## src/rtl/uart_rx_fifo_param.sv

```systemverilog
// Parametrised UART receive FIFO with registered read port, fill-level interrupt,
// flush and sticky overflow/underflow flags.
module uart_rx_fifo_param #(
   parameter int DATA_W = 8,
   parameter int DEPTH  = 16,
   parameter int CNT_W  = $clog2(DEPTH) + 1
) (
   input  logic              clk_i,
   input  logic              rst_i,
   input  logic              flush_i,
   input  logic              wr_en_i,
   input  logic [DATA_W-1:0] data_i,
   input  logic              rd_en_i,
   output logic [DATA_W-1:0] data_o,
   output logic              rd_valid_o,
   output logic              full_o,
   output logic              empty_o,
   output logic [CNT_W-1:0]  count_o,
   input  logic [CNT_W-1:0]  thresh_i,
   output logic              intr_thresh_o,
   output logic              overflow_o,
   output logic              underflow_o,
   input  logic              err_clr_i
);

   localparam int PTR_W = $clog2(DEPTH);
   localparam logic [CNT_W-1:0] DEPTH_C = CNT_W'(DEPTH);

   logic [DATA_W-1:0] mem_q [DEPTH];

   logic [PTR_W-1:0]  wr_ptr_q, wr_ptr_d;
   logic [PTR_W-1:0]  rd_ptr_q, rd_ptr_d;
   logic [CNT_W-1:0]  count_q, count_d;
   logic [DATA_W-1:0] data_q, data_d;
   logic              rd_valid_q, rd_valid_d;
   logic              overflow_q, overflow_d;
   logic              underflow_q, underflow_d;
   logic              mem_we;
   logic              rd_acc;
   logic              wr_acc;

   assign full_o  = (count_q == DEPTH_C);
   assign empty_o = (count_q == '0);
   assign count_o = count_q;

   // A full FIFO still takes a write when a read frees a slot in the same cycle.
   assign rd_acc = rd_en_i && !empty_o;
   assign wr_acc = wr_en_i && (!full_o || rd_acc);

   assign data_o        = data_q;
   assign rd_valid_o    = rd_valid_q;
   assign overflow_o    = overflow_q;
   assign underflow_o   = underflow_q;
   assign intr_thresh_o = (thresh_i != '0) && (count_q >= thresh_i);

   always_comb begin
      wr_ptr_d    = wr_ptr_q;
      rd_ptr_d    = rd_ptr_q;
      count_d     = count_q;
      data_d      = data_q;
      rd_valid_d  = 1'b0;
      overflow_d  = overflow_q;
      underflow_d = underflow_q;
      mem_we      = 1'b0;

      if (flush_i) begin
         wr_ptr_d = '0;
         rd_ptr_d = '0;
         count_d  = '0;
      end else begin
         mem_we     = wr_acc;
         rd_valid_d = rd_acc;
         if (rd_acc) begin
            data_d   = mem_q[rd_ptr_q];
            rd_ptr_d = rd_ptr_q + PTR_W'(1);
         end
         if (wr_acc) begin
            wr_ptr_d = wr_ptr_q + PTR_W'(1);
         end
         case ({wr_acc, rd_acc})
            2'b10:   count_d = count_q + CNT_W'(1);
            2'b01:   count_d = count_q - CNT_W'(1);
            default: count_d = count_q;
         endcase
         // A fresh error in the clear cycle keeps its flag set.
         overflow_d  = (overflow_q && !err_clr_i) || (wr_en_i && !wr_acc);
         underflow_d = (underflow_q && !err_clr_i) || (rd_en_i && !rd_acc);
      end
   end

   always_ff @(posedge clk_i) begin
      if (rst_i) begin
         wr_ptr_q    <= '0;
         rd_ptr_q    <= '0;
         count_q     <= '0;
         data_q      <= '0;
         rd_valid_q  <= 1'b0;
         overflow_q  <= 1'b0;
         underflow_q <= 1'b0;
      end else begin
         wr_ptr_q    <= wr_ptr_d;
         rd_ptr_q    <= rd_ptr_d;
         count_q     <= count_d;
         data_q      <= data_d;
         rd_valid_q  <= rd_valid_d;
         overflow_q  <= overflow_d;
         underflow_q <= underflow_d;
      end
   end

   always_ff @(posedge clk_i) begin
      if (mem_we && !rst_i) begin
         mem_q[wr_ptr_q] <= data_i;
      end
   end

endmodule
```

## config.mk

```make
export PLATFORM = ihp-sg13g2
export DESIGN_NAME = uart_rx_fifo_param
export DESIGN_NICKNAME = d
export VERILOG_FILES = /design/src/rtl/uart_rx_fifo_param.sv
export SDC_FILE = /design/constraint.sdc
export NUM_CORES = 1
export LEC_CHECK = 0
export BUFFER_PORTS_ARGS = -buffer_cell sg13g2_buf_2
export CAP_MARGIN = 20
export CORE_UTILIZATION = 57
export DETAILED_ROUTE_END_ITERATION = 10
export PLACE_DENSITY = 0.79
export SETUP_SLACK_MARGIN = 0.15
export SLEW_MARGIN = 20
export SYNTH_ARGS = -nofsm -noshare
export SYNTH_HDL_FRONTEND = slang
export SYNTH_SLANG_ARGS = --single-unit
```

## constraint.sdc

```tcl
create_clock -name clk_i -period 2.25 [get_ports clk_i]
set_clock_uncertainty 0.05 [all_clocks]
set_input_delay 0.1125 -clock clk_i [delete_from_list [all_inputs] [get_ports clk_i]]
set_output_delay 0.1125 -clock clk_i [all_outputs]
set_load 0.02 [all_outputs]
```

==> results of run 1 <==
[power by group through the flow]
stage	registers, µW	clock network [µW]	logic (µW)
floorplan	3820	0	193
global placement	3820	0	244
detailed placement	3830	0	251
CTS	3800	3080	263
global route	3800	3200	296
finish	3800	3060	269
[kinds of logic (layout without fill, tap and decap cells)]
family / after synthesis / in the layout
simple gates: 95 / 95
other cells: 1 / 152
xor+xnor: 9 / 9
flops: 152 / 152
buf+inv: 62 / 154
compound gates: 45 / 45
mux: 169 / 169
[layer usage]
layer	wire (µm)	vias to the layer above	track usage	share of wire
Metal1	-	2405	-	-
Metal2	12880	2143	0.2319	0.56
Metal3	9774	89	0.1380	0.42
Metal4	490	2	0	0.021
Metal5	41	-	0	0.0018
[flip-flops by register name, indices dropped and copies added, names as in the netlist]
| signal | cells |
|---|---|
| rd_valid_o | 1 |
| underflow_o | 1 |
| rd_ptr_q | 4 |
| data_o | 8 |
| wr_ptr_q | 4 |
| overflow_o | 1 |
| count_o | 5 |
| mem_q | 128 |
[timing repair]
| action | 4_1_cts | 5_1_grt |
|---|---|---|
| hold endpoints to repair | 23 | 0 |
| hold buffers | 11 | 0 |
| gates resized for setup | 0 | 0 |
[worst min path at each step]
| stage | start | endpoint | slack (ns) | depth (start not counted) |
|---|---|---|---|---|
| after global routing | data_i[0] | mem_q[12][0] | 0.04 | 3 |
| after global placement | rst_i | overflow_o | 0.21 | 2 |
| after detailed placement | rst_i | underflow_o | 0.23 | 2 |
| final | wr_en_i | count_o[1] | 0.03 | 4 |
| after CTS | wr_en_i | count_o[1] | 0.008 | 4 |
| after floorplan | rst_i | overflow_o | 0.12 | 1 |
[layout make-up]
| class | instances | area (µm²) |
|---|---|---|
| flip-flops and latches | 152 | 7446 |
| tie cells | 152 | 1103 |
| clock inverters | 8 | 43.55 |
| repair buffers | 89 | 834.6 |
| fillers | 896 | 6240 |
| clock buffers | 49 | 1504 |
| inverters | 8 | 45.36 |
| multi-input cells | 318 | 5144 |
[cell usage in the layout, fill, tap and decap left out, drive strengths merged, types with 13 or more instances in the layout]
master,instances
nand2,14
buf,127
a21oi,17
mux2,137
inv,16
tiehi,152
mux4,32
nor2b,13
dfrbpq,152
nor2,30
[worst register-to-register path, delay by kind of cell, from the launching register on]
kind,cells,stage delay [ns]
flops,1,0.24
mux,1,0.23
simple gates,4,0.99
[through the flow]
step | hold WS (ns) | total power (µW) | cells | util | cell area [µm²]
after global placement | 0.2142 | 4068 | 708 | 0.6437 | 14390
after global routing | 0.04346 | 7300 | 776 | 0.7210 | 16120
after detailed placement | 0.2278 | 4080 | 708 | 0.6437 | 14390
after CTS | 0.007613 | 7139 | 776 | 0.7210 | 16120
final | 0.03222 | 7130 | 776 | 0.7210 | 16120
after floorplan | 0.1184 | 4012 | 684 | - | 14340
==> impl_metrics.yaml, run 1 <==
outcome:
  status: "complete, but fails checks"
  violations: "fanout limit"
floorplan:
  start_util: 0.5922
  nWellTaps: 0
  coreArea_um2: 22360
  placementRows: 39
  fp.dieH_um: 187.4
  io_pins: 38
  floorplan.die.width_um: 187.4
  design.die.area_um2: 35120
worst_setup_path:
  worstPathArrival_ns: 1.82
  reg2reg_setup_slack_ns: 0.63
  crit_type: "flip-flop to flip-flop"
  crit_family: "simple AND/OR/NAND/NOR gates"
  critical_path_buf_inv_count: 0
  cp-start-kind: "flip-flop"
  r2r-start: "count_o[4]"
  crit_path_max_incr_delay_ns: 0.46
  endpoint_kind: "flip-flop"
  r2r_cells: 5
  cp.depth: 5
  crit_path_start: "count_o[4]"
  path_max_fanout: 8
  worst_path_max_delay_cell: "nand2b_1"
  path_cells: "nor2b_1 > and2_1 > nor4_2 > nand2b_1 > mux2_1"
  r2r_end: "mem_q[12][6]"
  critPathCapture: "mem_q[12][6]"
  crit_required_ns: 2.45
placement:
  port_buffers: 37
  dp_hpwl_mm: 16.47
  dp_slack_ns: 0.6587
  finalWeightedCongestion: 0.5034
synth:
  synth.cell_area_um2: 13240
  synth-simple-area-share: 0.06399
  synth_compound_area_frac: 0.03477
  synthMostInstantiatedCell: "dfrbpq_1"
  syn-instance-count: 533
  yosys_warnings: 1
  yosysSeqAreaShare: 0.5624
  synth_ff_type: "dfrbpq_1"
  post-synth-top-area-cell: "dfrbpq_1"
  synth_seq_cells: 152
  syn_avg_cell_area_um2: 24.84
  synth.area.top_cells: "dfrbpq_1, mux2_1, mux4_1"
  muxShareOfSynthArea: 0.2798
  synth.top_cell.area_share: 0.5624
  synthXorXnorAreaFrac: 0.009866
  netlist_top_cells_count: "dfrbpq_1, mux2_1, mux4_1"
  synth_comb_area_leader: "multiplexers"
  synth.distinct_cells: 36
power_and_ir_drop:
  p_clk_frac: 0.429
  power_density_nw_per_um2: 442.3
  leakagePower_uw: 0.5116
  p_comb_frac: 0.038
  p_switching_uw: 1107
  seqPwrFrac: 0.533
  irDropWorstVdd_v: 0.004296
  switching_share: 0.1553
  p_int_uw: 6022
routing:
  via_per_inst: 5.978
  vias: 4639
  drt_iter0_drc: 314
  detail-route-antenna-nets: 0
  drc_errors: 0
  routedWlPerCell_um: 29.88
  drt-total-wl_mm: 23.19
  first_pass_iters: 4
timing:
  fmax_mhz: 615.7
  drv_fanout: 1
  fin_crit_sh: 0.7219
  fin_tns_setup_ns: 0
  maxSlewViolCount: 0
  grt_setup_unrepaired: "false"
  tightest_slew_ns: 0.6424
  final_hold_viol_count: 0
  relSlewSlack: 0.7438
  finalCriticalPeriod_ns: 1.624
  worst_slack_ns: 0.6258
  setup_violations: 0
clock_tree:
  clock_latency_ns: 0.37
  cts_buffer_depth: 3
  cts_tree: "done"
  clkTransAtPathRegs_ns: 0.02
  ctsRootBufferMaster: "buf_8"
  numCtsBuffers: 49
  clock-sinks: 152
  cts_setup_buffers: 0
  cts_max_level: 5
final_layout:
  drive_gt1_frac: 0.1250
  nets: 789
  diodes: 0
  area_growth_pct: 21.75
global_routing:
  grt_pass1_vias: 4975
  overflow: 0
  grt_pass1_wl_mm: 36.17
  antenna_found_initial: 0
  grt_start_max_net_pins: 17
  track_usage: 0.08988
run:
  drv_cap: 0
worst_hold_path:
  holdCritPathClass: "input port to flip-flop"
No activity file was read; power rests on OpenSTA's default activity.
==> run 2: changes to the inputs <==
Settings changed: CORE_UTILIZATION 57 to 54, PLACE_DENSITY 0.79 to 0.78.
Clock period 2.25 ns to 1.43 ns, I/O delays scaled along.
==> impl_metrics.yaml, run 2 (synthesis gave the netlist of run 1 again) <==
outcome:
  status: "complete, but fails checks"
  violations: "fanout limit"
floorplan:
  start_util: 0.5477
  io_pins: 38
  design.die.area_um2: 36710
  floorplan.die.width_um: 191.6
  nWellTaps: 0
  placementRows: 41
  fp.dieH_um: 191.6
  coreArea_um2: 24180
final_layout:
  diodes: 0
  final_common_cell: "tiehi"
  post-route-util: 0.7028
  drive_gt1_frac: 0.1859
  final_cell_mix: "tiehi, dfrbpq_1, mux2_1"
  largest_register: "mem_q"
  fin_cells: 823
  largest_register_ffs: 128
  nets: 836
  area_growth_pct: 28.32
clock_tree:
  numCtsBuffers: 49
  ctsRootBufferMaster: "buf_8"
  clock_latency_ns: 0.37
  cts_tree: "done"
  cts_buffer_depth: 3
  cts_max_level: 5
  clkTransAtPathRegs_ns: 0.03
  clock-sinks: 152
placement:
  port_buffers: 37
  post-place-cells: 729
  finalWeightedCongestion: 0.4697
  dp_hpwl_mm: 16.89
power_and_ir_drop:
  p_clk_frac: 0.426
  power_density_nw_per_um2: 662.6
  irDropWorstVdd_v: 0.006148
  leakagePower_uw: 0.5938
  p_comb_frac: 0.043
  p_int_uw: 9509
  p_switching_uw: 1748
  seqPwrFrac: 0.531
  switching_share: 0.1553
  power.total_uw: 11260
timing:
  tightest_slew_ns: 0.3554
  setup_violations: 0
  relSlewSlack: 0.8583
  grt_setup_unrepaired: "true"
  finalCriticalPeriod_ns: 1.345
  final_hold_viol_count: 0
  fmax_mhz: 743.6
  fin_tns_setup_ns: 0
  drv_fanout: 1
  fin_crit_sh: 0.9404
  maxSlewViolCount: 0
routing:
  vias: 4947
  detail-route-antenna-nets: 0
  route.metal4.wl_um: 894
  wl_metal3_mm: 10.71
  first_pass_iters: 6
  via_per_inst: 6.011
  drc_errors: 0
  drt-total-wl_mm: 24.76
  drt_iter0_drc: 330
  wl_metal2_mm: 13.15
  routedWlPerCell_um: 30.08
global_routing:
  overflow: 0
  track_usage: 0.09005
  grt_pass1_wl_mm: 37.11
  antenna_found_initial: 0
  grt_start_max_net_pins: 17
  grt_pass1_vias: 5164
worst_setup_path:
  crit_required_ns: 1.31
  endpoint_kind: "primary output"
  crit_type: "flip-flop to primary output"
  worstPathArrival_ns: 1.22
  cp-start-kind: "flip-flop"
  path_max_fanout: 6
run:
  drv_cap: 0
worst_hold_path:
  holdCritPathClass: "input port to flip-flop"
==> run 2: changes by cell type in the layout (fill, tap and decap cells not counted), moves of 4 or more <==
cell | previous run | this run
buf_8 | 34 | 54
buf_1 | 37 | 48
buf_2 | 40 | 48
nand2_1 | 14 | 8
nand2_2 | 0 | 6
buf_4 | 0 | 4
dfrbpq_1 | 152 | 148
dfrbpq_2 | 0 | 4
nor2_1 | 28 | 24
nor2_2 | 2 | 6
==> run 2: path summary, 6_finish.rpt <==
check | slack [ns] | end | cells past startpoint | startpoint
hold / removal | 0.04 | mem_q[1][6] | 3 | data_i[6]
setup reg to reg | 0.14 | mem_q[4][0] | 7 | count_o[2]
hold reg to reg | 0.27 | mem_q[5][1] | 1 | mem_q[5][1]
setup / recovery | 0.09 | intr_thresh_o | 7 | count_o[1]
==> run 2: what timing repair did <==
| action | in CTS | in global routing |
|---|---|---|
| gates resized for setup | 27 | 25 |
| setup endpoints to repair | 100 | 87 |
| gates cloned | 0 | 0 |
| endpoints found under the hold margin | 25 | 1 |
| hold buffers | 13 | 1 |
| pin swaps | 8 | 17 |
| setup buffers | 8 | 15 |
==> run 2: layout make-up <==
type | instances | area [µm²]
Timing Repair Buffer | 136 | 1611
Clock inverter | 8 | 43.55
Inverter | 8 | 50.80
Clock buffer | 49 | 1504
Tie cell | 152 | 1103
Fill cell | 963 | 7185
Multi-Input combinational cell | 318 | 5225
Sequential cell | 152 | 7454
==> run 2: power groups by stage <==
stage               Sequential (µW)  Combinational, µW  Clock (µW)
finish                         5980                482        4800
global route                   5980                524        5020
CTS                            5980                442        4810
detailed placement             6020                409           0
global placement               6010                399           0
floorplan                      6010                304           0
==> run 2: worst max-delay path: stages (launching register included) <==
cell and delay, ns:
dfrbpq_2 0.19, buf_8 0.08, nand2b_1 0.04, nand3b_1 0.08
a221oi_1 0.18, nor4_2 0.08, a21o_1 0.13, buf_8 0.08
==> run 2: metal layers <==
layer | track usage | up-vias | part of all wire
Metal3 | 0.1399 | 133 | 0.43
Metal5 | 0 | - | 0
Metal2 | 0.2282 | 2321 | 0.53
Metal4 | 0.001462 | 0 | 0.036
Metal1 | - | 2493 | -
==> run 2: through the flow <==
| step | cell area, µm² | setup slack, ns | hold WS [ns] |
|---|---|---|---|
| after global routing | 16990 | 0.004432 | 0.03629 |
| after detailed placement | 14610 | -0.07928 | 0.2492 |
| after CTS | 16630 | -0.05098 | 0.0002269 |
| after global placement | 14610 | -0.04980 | 0.2425 |
| final | 16990 | 0.08516 | 0.03506 |
| after floorplan | 14340 | 0.1612 | 0.07735 |
